--- config.mk ---
export PLATFORM = asap7
export DESIGN_NAME = pwr_seq_ctrl_flat
export DESIGN_NICKNAME = d
export VERILOG_FILES = /design/src/rtl/pwr_seq_ctrl_if.sv /design/src/rtl/pwr_seq_ctrl.sv /design/src/flat_wrapper.sv
export SDC_FILE = /design/constraint.sdc
export NUM_CORES = 1
export LEC_CHECK = 0
export BUFFER_PORTS_ARGS = -buffer_cell BUFx2_ASAP7_75t_R
export CORE_MARGIN = 0.75
export CORE_UTILIZATION = 40
export CORNER = TC
export CTS_BUF_LIST = BUFx2_ASAP7_75t_R BUFx4_ASAP7_75t_R BUFx8_ASAP7_75t_R
export CTS_CLUSTER_DIAMETER = 50
export CTS_CLUSTER_SIZE = 20
export DETAILED_ROUTE_END_ITERATION = 12
export PLACE_DENSITY = 0.66
export SLEW_MARGIN = 20
export SYNTH_ARGS = -nofsm -noshare
export SYNTH_HDL_FRONTEND = slang
export SYNTH_SLANG_ARGS = --single-unit
--- constraint.sdc ---
# times in ps, capacitances in fF
create_clock -name clk -period 560 [get_ports clk]
set_input_delay 112 -clock clk [delete_from_list [all_inputs] [get_ports clk]]
set_output_delay 112 -clock clk [all_outputs]
set_load 0.5 [all_outputs]
--- src/rtl/pwr_seq_ctrl_if.sv ---
// Write-port bundle between the host, the power sequencer and the register block.
// The sequencer is the slave on the host side and drives the register-block side.
interface pwr_seq_ctrl_if #(
   parameter int N = 27
);
   logic [7:0]   host_data;
   logic [N-1:0] host_valid_bus;
   logic         host_ready;
   logic [7:0]   master_data;
   logic [N-1:0] valid_bus;

   modport master (
      output host_data,
      output host_valid_bus,
      input  host_ready,
      input  master_data,
      input  valid_bus
   );

   modport slave (
      input  host_data,
      input  host_valid_bus,
      output host_ready,
      output master_data,
      output valid_bus
   );
endinterface

--- src/rtl/pwr_seq_ctrl.sv ---
// Power-up / power-down sequencer sharing the register block's write port with host writes.
//
// state     | meaning
// ----------+-----------------------------------------------------------
// S_IDLE    | no sequence; host owns the write port
// S_UP_WR   | sequencer issues power-up table entry step_q next cycle
// S_UP_WAIT | inter-step delay after a power-up write
// S_DN_WR   | sequencer issues power-down table entry step_q next cycle
// S_DN_WAIT | inter-step delay after a power-down write
module pwr_seq_ctrl #(
   parameter int N        = 27,
   parameter int STEP_DLY = 1000,
   parameter int DLY_W    = 16
) (
   input  logic          clk,
   input  logic          rst,
   pwr_seq_ctrl_if.slave bus,
   input  logic          start_up,
   input  logic          start_dn,
   input  logic          err_clr,
   output logic          busy,
   output logic          done,
   output logic          pwr_on,
   output logic          err
);
   localparam int IDX_W = $clog2(N);
   localparam logic [N-1:0] P_MASK =
      N'((1 << 4) | (1 << 5) | (1 << 6) | (1 << 7) | (1 << 9) | (1 << 24) | (1 << 26));
   // WR itself is one of the STEP_DLY+1 cycles between strobes, so WAIT runs STEP_DLY-1 .. 0
   localparam logic [DLY_W-1:0] WAIT_LOAD = (STEP_DLY > 0) ? DLY_W'(STEP_DLY - 1) : '0;

   typedef enum logic [2:0] {
      S_IDLE,
      S_UP_WR,
      S_UP_WAIT,
      S_DN_WR,
      S_DN_WAIT
   } state_t;

   state_t           state_q;
   logic [2:0]       step_q;
   logic [DLY_W-1:0] cnt_q;
   logic [7:0]       data_q;
   logic [N-1:0]     vbus_q;
   logic             done_q;
   logic             pwr_on_q;
   logic             err_q;

   logic [2:0]       tbl_step;
   logic [IDX_W-1:0] tbl_idx;
   logic             tbl_bit;
   logic [N-1:0]     seq_vbus_d;
   logic [7:0]       seq_data_d;
   logic             host_ready;
   logic             host_wr;
   logic             host_drop;
   logic             last_step;

   assign busy            = (state_q != S_IDLE);
   assign done            = done_q;
   assign pwr_on          = pwr_on_q;
   assign err             = err_q;
   assign host_ready      = !(state_q == S_UP_WR || state_q == S_DN_WR);
   assign bus.host_ready  = host_ready;
   assign bus.master_data = data_q;
   assign bus.valid_bus   = vbus_q;
   assign last_step       = (step_q == 3'd6);

   // Sequence table lookup; power-down walks the power-up table backwards with bit0 inverted
   always_comb begin
      tbl_step = (state_q == S_DN_WR) ? (3'd6 - step_q) : step_q;
      tbl_idx  = IDX_W'(26);
      tbl_bit  = 1'b1;
      case (tbl_step)
         3'd0:    begin tbl_idx = IDX_W'(7);  tbl_bit = 1'b0; end
         3'd1:    begin tbl_idx = IDX_W'(6);  tbl_bit = 1'b0; end
         3'd2:    begin tbl_idx = IDX_W'(5);  tbl_bit = 1'b0; end
         3'd3:    begin tbl_idx = IDX_W'(4);  tbl_bit = 1'b0; end
         3'd4:    begin tbl_idx = IDX_W'(9);  tbl_bit = 1'b0; end
         3'd5:    begin tbl_idx = IDX_W'(24); tbl_bit = 1'b1; end
         default: begin tbl_idx = IDX_W'(26); tbl_bit = 1'b1; end
      endcase
      seq_vbus_d          = '0;
      seq_vbus_d[tbl_idx] = 1'b1;
      seq_data_d          = {7'd0, tbl_bit ^ (state_q == S_DN_WR)};
   end

   // Host arbitration: sequenced registers are locked while any sequence is running
   always_comb begin
      host_wr   = host_ready && (bus.host_valid_bus != '0);
      host_drop = host_wr && busy && ((bus.host_valid_bus & P_MASK) != '0);
   end

   // Sequencer FSM with registered write port, status and error flag
   always_ff @(posedge clk) begin
      if (rst) begin
         state_q  <= S_IDLE;
         step_q   <= 3'd0;
         cnt_q    <= '0;
         data_q   <= 8'd0;
         vbus_q   <= '0;
         done_q   <= 1'b0;
         pwr_on_q <= 1'b0;
         err_q    <= 1'b0;
      end else begin
         done_q <= 1'b0;
         vbus_q <= '0;

         if (host_wr && !host_drop) begin
            vbus_q <= bus.host_valid_bus;
            data_q <= bus.host_data;
         end

         if (host_drop) begin
            err_q <= 1'b1;
         end else if (err_clr) begin
            err_q <= 1'b0;
         end

         case (state_q)
            S_IDLE: begin
               if (start_dn) begin
                  state_q <= S_DN_WR;
                  step_q  <= 3'd0;
               end else if (start_up) begin
                  state_q <= S_UP_WR;
                  step_q  <= 3'd0;
               end
            end

            S_UP_WR: begin
               if (start_dn) begin
                  // step_q writes issued so far; undo exactly those
                  if (step_q == 3'd0) begin
                     state_q <= S_IDLE;
                     done_q  <= 1'b1;
                  end else begin
                     state_q <= S_DN_WR;
                     step_q  <= 3'd7 - step_q;
                  end
               end else begin
                  vbus_q <= seq_vbus_d;
                  data_q <= seq_data_d;
                  if (STEP_DLY == 0) begin
                     if (last_step) begin
                        state_q  <= S_IDLE;
                        done_q   <= 1'b1;
                        pwr_on_q <= 1'b1;
                     end else begin
                        step_q <= step_q + 3'd1;
                     end
                  end else begin
                     cnt_q   <= WAIT_LOAD;
                     state_q <= S_UP_WAIT;
                  end
               end
            end

            S_UP_WAIT: begin
               if (start_dn) begin
                  // step_q+1 writes issued so far
                  state_q <= S_DN_WR;
                  step_q  <= 3'd6 - step_q;
               end else if (cnt_q == '0) begin
                  if (last_step) begin
                     state_q  <= S_IDLE;
                     done_q   <= 1'b1;
                     pwr_on_q <= 1'b1;
                  end else begin
                     step_q  <= step_q + 3'd1;
                     state_q <= S_UP_WR;
                  end
               end else begin
                  cnt_q <= cnt_q - 1'b1;
               end
            end

            S_DN_WR: begin
               vbus_q   <= seq_vbus_d;
               data_q   <= seq_data_d;
               pwr_on_q <= 1'b0;
               if (STEP_DLY == 0) begin
                  if (last_step) begin
                     state_q <= S_IDLE;
                     done_q  <= 1'b1;
                  end else begin
                     step_q <= step_q + 3'd1;
                  end
               end else begin
                  cnt_q   <= WAIT_LOAD;
                  state_q <= S_DN_WAIT;
               end
            end

            S_DN_WAIT: begin
               if (cnt_q == '0) begin
                  if (last_step) begin
                     state_q <= S_IDLE;
                     done_q  <= 1'b1;
                  end else begin
                     step_q  <= step_q + 3'd1;
                     state_q <= S_DN_WR;
                  end
               end else begin
                  cnt_q <= cnt_q - 1'b1;
               end
            end

            default: state_q <= S_IDLE;
         endcase
      end
   end
endmodule

--- src/flat_wrapper.sv ---
// flat-port wrapper written by rule: the top's interface ports become plain ports
module pwr_seq_ctrl_flat 
#(
   parameter int N        = 27,
   parameter int STEP_DLY = 1000,
   parameter int DLY_W    = 16
)
  (clk, rst, start_up, start_dn, err_clr, busy, done, pwr_on, err, bus_host_data, bus_host_valid_bus, bus_host_ready, bus_master_data, bus_valid_bus);
  pwr_seq_ctrl_if #(.N(N)) bus_i ();
  input  logic clk;
  input  logic rst;
  input  logic start_up;
  input  logic start_dn;
  input  logic err_clr;
  output logic busy;
  output logic done;
  output logic pwr_on;
  output logic err;
  input wire logic [$bits(bus_i.host_data)-1:0] bus_host_data;
  input wire logic [$bits(bus_i.host_valid_bus)-1:0] bus_host_valid_bus;
  output wire logic [$bits(bus_i.host_ready)-1:0] bus_host_ready;
  output wire logic [$bits(bus_i.master_data)-1:0] bus_master_data;
  output wire logic [$bits(bus_i.valid_bus)-1:0] bus_valid_bus;
  assign bus_i.host_data = bus_host_data;
  assign bus_i.host_valid_bus = bus_host_valid_bus;
  assign bus_host_ready = bus_i.host_ready;
  assign bus_master_data = bus_i.master_data;
  assign bus_valid_bus = bus_i.valid_bus;
  pwr_seq_ctrl #(.N(N), .STEP_DLY(STEP_DLY), .DLY_W(DLY_W)) u_core (.clk(clk), .rst(rst), .bus(bus_i), .start_up(start_up), .start_dn(start_dn), .err_clr(err_clr), .busy(busy), .done(done), .pwr_on(pwr_on), .err(err));
endmodule
## Word level (Yosys, flattened, before mapping)

Cells that the tools add are included.

- Add/subtract/negate cells: 4
- Multiply operators: 0
- Divide/modulo/power cells: 0
- Order comparisons: 2
- Equality and inequality tests: 19
- Shift-type cells: 0
- Muxes and demuxes: 45
- Bitwise gates (word level): 1
- Reduce and logical (&&, ||, !) cells: 24

Operators by type and width:

| operator | count |
|---|---|
| one-hot mux 16 bit (4 select lines) | 1 |
| 2-to-1 mux 27 bit | 2 |
| one-hot mux 27 bit (2 select lines) | 1 |
| nonzero test 27 bit | 2 |
| 2-to-1 mux 16 bit | 3 |
| 2-to-1 mux 3 bit | 13 |
| one-hot mux 5 bit (6 select lines) | 1 |
| logical NOT 16 bit | 1 |
| 2-to-1 mux 8 bit | 2 |
| one-hot mux 8 bit (2 select lines) | 1 |
| subtractor 16 x 1 -> 16 bit, second input constant | 1 |
| one-hot mux 3 bit (5 select lines) | 1 |
| 2-to-1 mux 1 bit | 13 |
| == test 3 x 2 -> 1 bit, second input constant | 4 |
| == test 3 bit, second input constant | 4 |
| one-hot mux 3 bit (4 select lines) | 1 |
| logical NOT 3 bit | 3 |
| != test 2 bit, second input constant | 4 |
| AND reduction 4 bit | 2 |
| nonzero test 4 bit | 2 |
| == test 3 x 1 -> 1 bit, second input constant | 2 |
| < comparator 5 x 6 -> 1 bit, second input constant | 1 |
| 2-to-1 mux 2 bit | 3 |
| != test 2 x 1 -> 1 bit, second input constant | 3 |
| other kinds (16) | 24 |

- Bits in registers: 60
- Bits in latches: 0
- RAM bits: 0
- Memory bits (read-only): 0
- Bits of input ports: 40
- Output and inout bits: 40
- Logic and storage cells: 103
- Memories: 0

## Depth between registers and ports, before layout

Gate-level depths: netlist of the first run.

- Word-level depth: 11
- Mapped depth: 7
- Gate-level depth less buffers: 5

## Worst setup path before layout of the first run

OpenSTA, ideal clock, no wires.

- Path type: in2reg
- Start point: input bus_host_valid_bus[24]
- End point: register u_core.data_q[0], in the netlist u_core.bus.master_data[0]
- Setup time: 20.0 ps
- Arrival time: 322.4 ps
- Required time: 540.0 ps
- Path slack: 217.6 ps
- Stages on the path: 6
- Buffers on the path: 1
- Cell sequence: OR4x1 OR4x1 OR4x1 BUFx6f NAND2x1 AO211x2

- Cells in the longest elaborated chain, start to end: 9
- Elaborated cells between the ends (all ways): 10
- Classes of those cells: mux (3); reduce/logical (7)

Ends and longest elaborated chain:

| element | RTL line | source |
|---|---|---|
| start, declared | flat_wrapper.sv:20 | `input wire logic [$bits(bus_i.host_valid_bus)-1:0] bus_host_valid_bus;` |
| nonzero test 27 bit | pwr_seq_ctrl.sv:90 | `host_wr = host_ready && (bus.host_valid_bus != '0);` |
| logical AND 1 bit | pwr_seq_ctrl.sv:90 |  |
| logical AND 1 bit (2 in a row) | pwr_seq_ctrl.sv:91 | `host_drop = host_wr && busy && ((bus.host_valid_bus & P_MASK) != '0);` |
| logical NOT 1 bit | pwr_seq_ctrl.sv:109 | `if (host_wr && !host_drop) begin` |
| logical AND 1 bit * | pwr_seq_ctrl.sv:109 |  |
| 2-to-1 mux 8 bit * | pwr_seq_ctrl.sv:109 |  |
| 2-to-1 mux 8 bit | pwr_seq_ctrl.sv:132 | `if (start_dn) begin` |
| one-hot mux 8 bit (2 select lines) * | pwr_seq_ctrl.sv:120 | `case (state_q)` |
| end signal, assigned | pwr_seq_ctrl.sv:111 | `data_q <= bus.host_data;` |
| end signal, assigned | pwr_seq_ctrl.sv:143 | `data_q <= seq_data_d;` |
| end signal, assigned | pwr_seq_ctrl.sv:180 | `data_q <= seq_data_d;` |
| end, declared | pwr_seq_ctrl.sv:43 | `logic [7:0] data_q;` |

Mark *: on every way between the ends. The rest lies on a longest branch, timed or not.
A chain may end at the register's enable or synchronous reset.

## Worst setup path in the final report of the first run

- Start point: register u_core.state_q[1]
- End point: output busy

- Cells in the longest elaborated chain, start to end: 1

Ends and longest elaborated chain:

| element | RTL line | source |
|---|---|---|
| start, declared | pwr_seq_ctrl.sv:40 | `state_t state_q;` |
| start signal, assigned | pwr_seq_ctrl.sv:97 | `state_q <= S_IDLE;` |
| start signal, assigned | pwr_seq_ctrl.sv:123 | `state_q <= S_DN_WR;` |
| start signal, assigned | pwr_seq_ctrl.sv:126 | `state_q <= S_UP_WR;` |
| nonzero test 3 bit | pwr_seq_ctrl.sv:59 | `assign busy = (state_q != S_IDLE);` |
| end, declared | flat_wrapper.sv:15 | `output logic busy;` |

Every way passes these cells.

==> results.md, run 1 <==
- Status: finished, final reports clean
- Worst clock skew: 4.40 ps
- Htree depth: 3
- Peak VDD IR: 0.00355 V
- Final Hold Viols: 0
- Placed cell count: 485
- Hold Startpoint: bus_host_valid_bus[0]
- Worst r2r src: u_core.state_q[1]$_SDFFE_PP0P_
- Clock tree from TritonCTS: done
- Gpl congestion: 0.559
- Multi-input logic area: 23.4 µm²
- Reg2reg end: u_core.cnt_q[9]$_SDFFE_PP0P_
- Vias in the first global route: 3092
- Mapped Nets: 388
- Hold Path Stages: 2
- Core Region: 112 µm²
- Proportion of layout cells with a drive suffix above 1: 42.3%
- Crit Path Max Fanout: 20
- # hold bufs at CTS: 0
- Drt pass-1 iters: 3
- Most frequent cells after synthesis: DFFHQNx1, INVx1, AND2x2, AND2x4, AO21x1
- Die width: 12.1 µm
- Worst setup SP type: register
- Worst Hold Endpoint: u_core.bus.valid_bus[0]$_SDFF_PP0_
- Clock transition at path regs: 23 ps
- Tightest Pin Transition: 160 ps
- Fin crit share: 68.5%
- Grt ovf: 0
- FF/Latch Area: 17.5 µm²
- # port buffers: 79
- Lkg Pwr: 0.0473 µW
- Mapped Area: 45.3 µm²
- Final Non-Filler Cells: 501
- Iter 0 DRT Violations: 40
- Tot GR Track Use: 7.17%
- Largest net degree at the start of global routing: 28
- # fillers: 551
- Worst setup path start: u_core.state_q[1]$_SDFFE_PP0P_
- Initial Util: 40.5%
- Max Root-Sink Buffers: 2
- Post-layout util: 47.5%
- Post-CTS setup buffers: 0
- Synth cell types: 34
- Worst skew pair latency: 62 ps
- PostCTS Resize Cnt: 0
- DP Wirelength: 643 µm
- Worst hold margin: 68.2 ps
- Critical path data arrival time: 272 ps
- Antenna-violating nets left: 0
- Routed WL: 858 µm
- Cell Rows: 39
- Reg2Reg Depth: 5
- # Max-Cap Violations: 0
- Crit path max-delay cell type: DFFHQNx1
- Synth area leader: DFFHQNx1
- HP Class: input port to register
- Setup_tns: 0 ps
- Post-synthesis register bit count: 60
- Layout area overhead: 17.2%
- Period minus WS final: 384 ps
- Nets: 458
- Via Count: 3279
- Slew Limit Headroom: 50.1%
- Power Density: 11000 mW/mm²
- CP Class: register to output port
- CTS Root Cell: BUFx4
- Num ports: 80
- RSZ-0062 raised after global routing: false
- Slew Limit Fails: 0
- Main synth FF type: DFFHQNx1
- TritonCTS Buffers: 9
- Routed len/inst: 1.71 µm
- Reg-to-reg slack, setup: 205 ps
- Worst Path Required: 448 ps
- Die area: 148 µm²
- Clock Sink Count: 60
- Synth top area share: 38.6%
- Critical-path cell list: NAND2x1, BUFx2
- Setup crit end kind: output port
- Cells after synthesis: 348
- Top post-synthesis cells by area: DFFHQNx1, AND2x4, INVx1, AND2x2, AO21x1
- Max incr delay on CP: 113 ps
- # diodes: 0
- YS warnings: 1
- Die Span Y: 12.1 µm
- Peak Freq: 2610 MHz
- Most common cell in the netlist: DFFHQNx1
- Avg Inst Size Synth: 0.130 µm²
- Sequential share of the synthesized area: 38.6%
- First-pass GRT wire length: 1390 µm
- Vias per cell: 6.54
- Setup Viol. Count Final: 0
- Residual DRC count: 0
- Asr flop ratio synth: 0%
==> how the worst max path moves through the flow <==
stage | to | slack [ps]
global placement | u_core.bus.valid_bus[5]$_SDFF_PP0_ | 164
floorplan | u_core.bus.master_data[0]$_SDFF_PP0_ | 218
global route | busy | 166
detailed placement | u_core.bus.valid_bus[5]$_SDFF_PP0_ | 159
CTS | busy | 175
finish | busy | 176
==> where the power goes <==
| group | switching [µW] | total, µW | leakage [µW] | internal, µW |
|---|---|---|---|---|
| Clock | 53.1 | 88.1 | 0.00178 | 35.1 |
| Sequential | 34.7 | 223 | 0.0134 | 189 |
| Combinational | 127 | 275 | 0.0321 | 148 |
==> sequential cells by signal, summed over array words and instances, names as in the netlist <==
name and flops:
u_core.pwr_on 1, u_core.state_q 3, u_core.done 1, u_core.err 1, u_core.bus.valid_bus 27, u_core.step_q 3, u_core.cnt_q 16, u_core.bus.master_data 8
==> metrics by stage <==
step / area [µm²] / setup WS, ps / total power (µW)
2_1_floorplan: 45.3 / 218 / 470
3_3_place_gp: 51.4 / 164 / 504
3_5_place_dp: 51.4 / 159 / 504
4_1_cts: 53.2 / 175 / 589
5_1_grt: 53.2 / 166 / 610
6_report: 53.2 / 176 / 587
==> worst max-delay path, delay by kind of cell, from the launching register on <==
family / cells / cell delay [ps]
flops: 1 / 113
buf+inv: 1 / 32
simple gates: 1 / 63
==> cells by family after synthesis <==
| kind of cell | synth area share (%) |
|---|---|
| AO/OA/AOI/OAI | 19.4 |
| XOR/XNOR | 4.24 |
| adder cells (fa/ha/maj) | 0.289 |
| buffers and inverters | 9.81 |
| flip-flops | 38.6 |
| AND/OR/NAND/NOR | 27.7 |
==> layer usage <==
layer / routed length (µm) / vias to the layer above / GRT usage (%)
M1: - / 1332 / -
M2: 358 / 1715 / 16.5
M3: 388 / 183 / 13.3
M4: 74 / 49 / 2.55
M5: 36 / 0 / 2.95
M6: 0 / 0 / 0
M7: 0 / - / 0
==> layout by cell type, fill, tap and decap left out, drive strengths merged, types with 8 or more instances in the layout <==
master,synthesis,final
OA21,15,15
INV,57,63
OR3,10,10
DFFHQN,60,60
XNOR2,10,10
BUF,20,88
NAND2,12,12
AND2,41,41
AO21,20,20
AND4,8,8
NOR2,9,9
AO32,9,9
AND3,14,14
OR4,11,11
OA211,11,11
==> final cells by class <==
class	count	share of cell area (%)
multi-input cells	211	44.0
clock inverters	7	1.54
repair buffers	79	10.8
inverters	57	4.69
well taps	78	4.28
clock buffers	9	1.73
flip-flops and latches	60	32.9
Power figures use the tool's default switching activity.
==> run 2, diff against run 1 <==
PLACE_DENSITY = 0.69   (was 0.66)
clock period = 313 ps   (was 560 ps; I/O delays follow)
==> results.md, run 2 (same netlist as run 1, synthesis figures left out) <==
- # port buffers: 79
- Sw frac: 36.0%
- Max Root-Sink Buffers: 2
- Slew Limit Fails: 0
- Largest net degree at the start of global routing: 15
- Routed WL: 888 µm
- Most used cell, CP: BUFx3
- Fin worst setup slack: 10.8 ps
- Clk pwr share: 14.3%
- Peak Freq: 3310 MHz
- Gpl congestion: 0.540
- Worst skew pair latency: 62 ps
- Comb pwr share: 50.8%
- Core Region: 112 µm²
- Clock Sink Count: 60
- Power Density: 19700 mW/mm²
- # Max-Cap Violations: 0
- # hold bufs at CTS: 0
- Status: finished, final reports clean
- Iter 0 DRT Violations: 101
- Via Count: 3369
- Hold Startpoint: bus_host_valid_bus[12]
- Post-Layout Inst Area: 56.2 µm²
- Worst setup SP type: register
- # diodes: 0
- Worst setup path start: u_core.state_q[1]$_SDFFE_PP0P_
- CP Class: register to output port
- Vias in the first global route: 3191
- CTS Root Cell: BUFx4
- Critical-path cell list: BUFx3, NAND2x1, BUFx3, BUFx2
- Reg-to-reg slack, setup: 25 ps
- Crit path max-delay cell type: DFFHQNx1
- Worst hold margin: 18.3 ps
- Slew Limit Headroom: 65.5%
- Vias per cell: 6.32
- Initial Util: 40.5%
- Max FFs per register: 27
- Crit Path Max Fanout: 6
- Antenna-violating nets left: 0
- Lkg Pwr: 0.0522 µW
- Htree depth: 3
- Net Switching: 399 µW
- Peak VDD IR: 0.00829 V
- DP Wirelength: 686 µm
- Tightest Pin Transition: 110 ps
- Seq pwr share: 34.9%
- Worst Path Required: 250 ps
- # fillers: 581
- Die width: 12.1 µm
- CP delay by family, top: buffers and inverters
- Setup crit end kind: output port
- Final Hold Viols: 0
- Reg2Reg Depth: 7
- Setup slack at placement: -1.42 ps
- Worst Hold Endpoint: u_core.bus.valid_bus[12]$_SDFF_PP0_
- Die Span Y: 12.1 µm
- Drt pass-1 iters: 4
- Layout area overhead: 24.0%
- Most common cell after layout, fill and taps aside: BUFx2
- Commonest cells after routing, fill and taps aside: BUFx2, DFFHQNx1, INVx1
- Reg2reg end: u_core.cnt_q[14]$_SDFFE_PP0P_
- Clock transition at path regs: 24 ps
- Cell Rows: 39
- Num ports: 80
- Grt ovf: 0
- Nets: 490
- Setup Viol. Count Final: 0
- Routed len/inst: 1.67 µm
- Clock tree from TritonCTS: done
- Proportion of layout cells with a drive suffix above 1: 47.0%
- Setup_tns: 0 ps
- Internal power: 710 µW
- Fin crit share: 96.6%
- Residual DRC count: 0
- HP Class: input port to register
- Placed instance area: 54.1 µm²
- First-pass GRT wire length: 1450 µm
- RSZ-0062 raised after global routing: false
- TritonCTS Buffers: 9
- Max incr delay on CP: 78 ps
- Worst clock skew: 3.94 ps
- Buf/Inv on CP: 3
- Critical path data arrival time: 240 ps
- Tot GR Track Use: 7.40%
- Period minus WS final: 302 ps
- Die area: 148 µm²
- Worst r2r src: u_core.state_q[0]$_SDFFE_PP0P_
- Hold Path Stages: 2
- Power, Total: 1110 µW
-- run 2: cell types whose count changed in the layout (fill, tap and decap cells not counted), sizes merged --
cell	change
BUF	+32
CKINVDC	-1
INV	+1
-- run 2: power groups by stage --
stage	Combinational, µW	Clock [µW]	Sequential [µW]
6_report	563	159	387
5_1_grt	592	169	391
4_1_cts	562	161	387
3_5_place_dp	553	0	399
3_3_place_gp	549	0	399
2_1_floorplan	460	0	381
-- run 2: worst max-delay path by stage --
stage               cells after the start  slack (ps)                                   end
global placement                        6           2  u_core.bus.master_data[0]$_SDFF_PP0_
finish                                  4          11                                  busy
CTS                                     5           2                        bus_host_ready
floorplan                               6          20  u_core.bus.master_data[0]$_SDFF_PP0_
global route                            4           2                                  busy
detailed placement                      6          -1  u_core.bus.master_data[0]$_SDFF_PP0_
-- run 2: worst reg2reg max path, stage delays in order (launching register included) --
cell      delay (ps)
DFFHQNx2          71
BUFx3             29
MAJx2             29
AO21x1            31
BUFx3             28
OR3x1             35
OR4x1             44
OAI21x1           10
-- run 2: layout make-up --
type | instances | area [µm²] | area share [%]
multi-input cells | 211 | 23.6 | 42.0
flip-flops and latches | 60 | 17.5 | 31.2
repair buffers | 111 | 8.73 | 15.5
inverters | 57 | 2.49 | 4.44
well taps | 78 | 2.27 | 4.05
clock buffers | 9 | 0.919 | 1.63
clock inverters | 7 | 0.627 | 1.12
-- run 2: routing by layer --
layer  wire length, µm  track usage [%]
M5                  32             2.23
M7                   0                0
M3                 406             14.0
M4                  85             3.15
M6                   0                0
M2                 364             16.9
-- run 2: per-stage QoR --
stage / util (%) / std cells
after floorplan: - / 348
after global placement: 48.3 / 514
after detailed placement: 48.3 / 514
after CTS: 50.0 / 531
after global routing: 50.2 / 533
final: 50.2 / 533
-- run 2: timing repair --
action                                  CTS  global route
endpoints found under the setup margin    2             2
gates resized for setup                   2             2
setup buffers                             1             2
==> run 3, diff against run 2 <==
BUFFER_PORTS_ARGS = -buffer_cell BUFx4_ASAP7_75t_R   (was -buffer_cell BUFx2_ASAP7_75t_R)
PLACE_DENSITY = 0.66   (was 0.69)
clock period = 380 ps   (was 313 ps; I/O delays follow)
==> results.md, run 3 (same netlist as run 1, synthesis figures left out) <==
- Core Region: 112 µm²
- Slew Limit Fails: 0
- Vias per cell: 6.51
- First-pass GRT wire length: 1440 µm
- Lkg Pwr: 0.0530 µW
- CP delay by family, top: flip-flops
- Wire length on M2: 382 µm
- Antenna-violating nets left: 0
- Peak Freq: 2930 MHz
- Layout area overhead: 22.9%
- M4 routed WL: 71 µm
- HP Class: input port to register
- Crit Path Max Fanout: 12
- Critical path data arrival time: 265 ps
- Max incr delay on CP: 89 ps
- Setup Viol. Count Final: 0
- Largest net degree at the start of global routing: 28
- Setup crit end kind: output port
- # diodes: 0
- Clock Sink Count: 60
- Iter 0 DRT Violations: 48
- Most common cell after layout, fill and taps aside: BUFx4
- Tightest Pin Transition: 113 ps
- Post-layout util: 49.7%
- CTS Root Cell: BUFx4
- Critical-path cell list: INVx1, AND2x2, INVx1, BUFx4
- Peak VDD IR: 0.00528 V
- PostCTS Resize Cnt: 0
- Via Count: 3295
- Die Span Y: 12.1 µm
- Post-CTS setup buffers: 0
- Clock tree from TritonCTS: done
- Worst setup SP type: register
- Initial Util: 40.5%
- Cell Rows: 39
- Setup_tns: 0 ps
- Slew Limit Headroom: 64.7%
- Max FFs per register: 27
- Gpl congestion: 0.566
- Residual DRC count: 0
- Grt ovf: 0
- Htree depth: 3
- TritonCTS Buffers: 9
- CP Class: register to output port
- DP Wirelength: 686 µm
- RSZ-0062 raised after global routing: false
- Buf/Inv on CP: 3
- Worst skew pair latency: 63 ps
- # hold bufs at CTS: 0
- Fin crit share: 89.7%
- Routed len/inst: 1.78 µm
- Die width: 12.1 µm
- Power Density: 16200 mW/mm²
- Vias in the first global route: 3068
- Status: finished, final reports clean
- Nets: 463
- Most used cell, CP: INVx1
- Commonest cells after routing, fill and taps aside: BUFx4, DFFHQNx1, INVx1
- Num ports: 80
- Period minus WS final: 341 ps
- Max Root-Sink Buffers: 2
- Tot GR Track Use: 7.49%
- Worst Path Required: 304 ps
- # Max-Cap Violations: 0
- Clock transition at path regs: 24 ps
- Worst clock skew: 4.26 ps
- Drt pass-1 iters: 3
- Proportion of layout cells with a drive suffix above 1: 43.0%
- Final Hold Viols: 0
- # port buffers: 79
- Crit path max-delay cell type: DFFHQNx1
- Routed wl M3: 411 µm
- Routed WL: 900 µm
- Die area: 148 µm²
==> run 3: cell count changes in the layout (fill, tap and decap cells not counted), sizes merged <==
cell,delta
BUF,-27
==> run 3: per-stage QoR <==
stage	std cells	total power (µW)	cell area, µm²	hold WS, ps	setup slack (ps)
final	506	900	55.7	34.6	39.2
after global routing	506	933	55.7	32.3	29.2
after CTS	506	902	55.7	34.4	39.0
after detailed placement	490	776	54.2	68.6	36.8
after global placement	490	775	54.2	68.6	41.5
after floorplan	348	693	45.3	66.5	73.6
==> run 3: worst reg2reg max path: cells and delay by family, from the launching register on <==
kind | cells | stage delay (ps)
xor gates and xnor gates | 1 | 36
DFF | 1 | 89
AOI/OAI and AO/OA | 2 | 72
adders and majority gates | 1 | 48
and+or+nand+nor | 1 | 59
==> run 3: final timing paths <==
| kind | from | depth (start not counted) | slack [ps] | to |
|---|---|---|---|---|
| worst max register to register | u_core.state_q[0]$_SDFFE_PP0P_ | 5 | 63 | u_core.cnt_q[9]$_SDFFE_PP0P_ |
| worst min-delay path | rst | 2 | 35 | u_core.cnt_q[2]$_SDFFE_PP0P_ |
| worst max-delay path | u_core.state_q[0]$_SDFFE_PP0P_ | 4 | 39 | bus_host_ready |
| worst min register to register | u_core.err$_SDFFE_PP0P_ | 2 | 68 | u_core.err$_SDFFE_PP0P_ |
==> run 3: cell type report <==
| cell class | count | area [µm²] |
|---|---|---|
| clock inverter | 7 | 0.627 |
| timing repair buffer | 84 | 8.50 |
| tap | 78 | 2.27 |
| sequential | 60 | 17.5 |
| fill | 586 | 56.3 |
| inverter | 57 | 2.49 |
| clock buffer | 9 | 0.919 |
| multi-input combinational | 211 | 23.4 |
==> run 3: power by group <==
| group | leakage, µW | switching (µW) | internal, µW | total (µW) |
|---|---|---|---|---|
| sequential | 0.0134 | 46.2 | 278 | 324 |
| clock | 0.00182 | 80.2 | 51.7 | 132 |
| combinational | 0.0378 | 196 | 248 | 444 |
==> run 3: layer usage <==
metal,global-route usage (%),part of all wire [%],vias to the layer above
M3,13.8,46,187
M2,17.7,42,1721
M5,2.76,3.8,0
M6,0,0,0
M4,2.61,7.9,45
M7,0,0,-
M1,-,-,1342
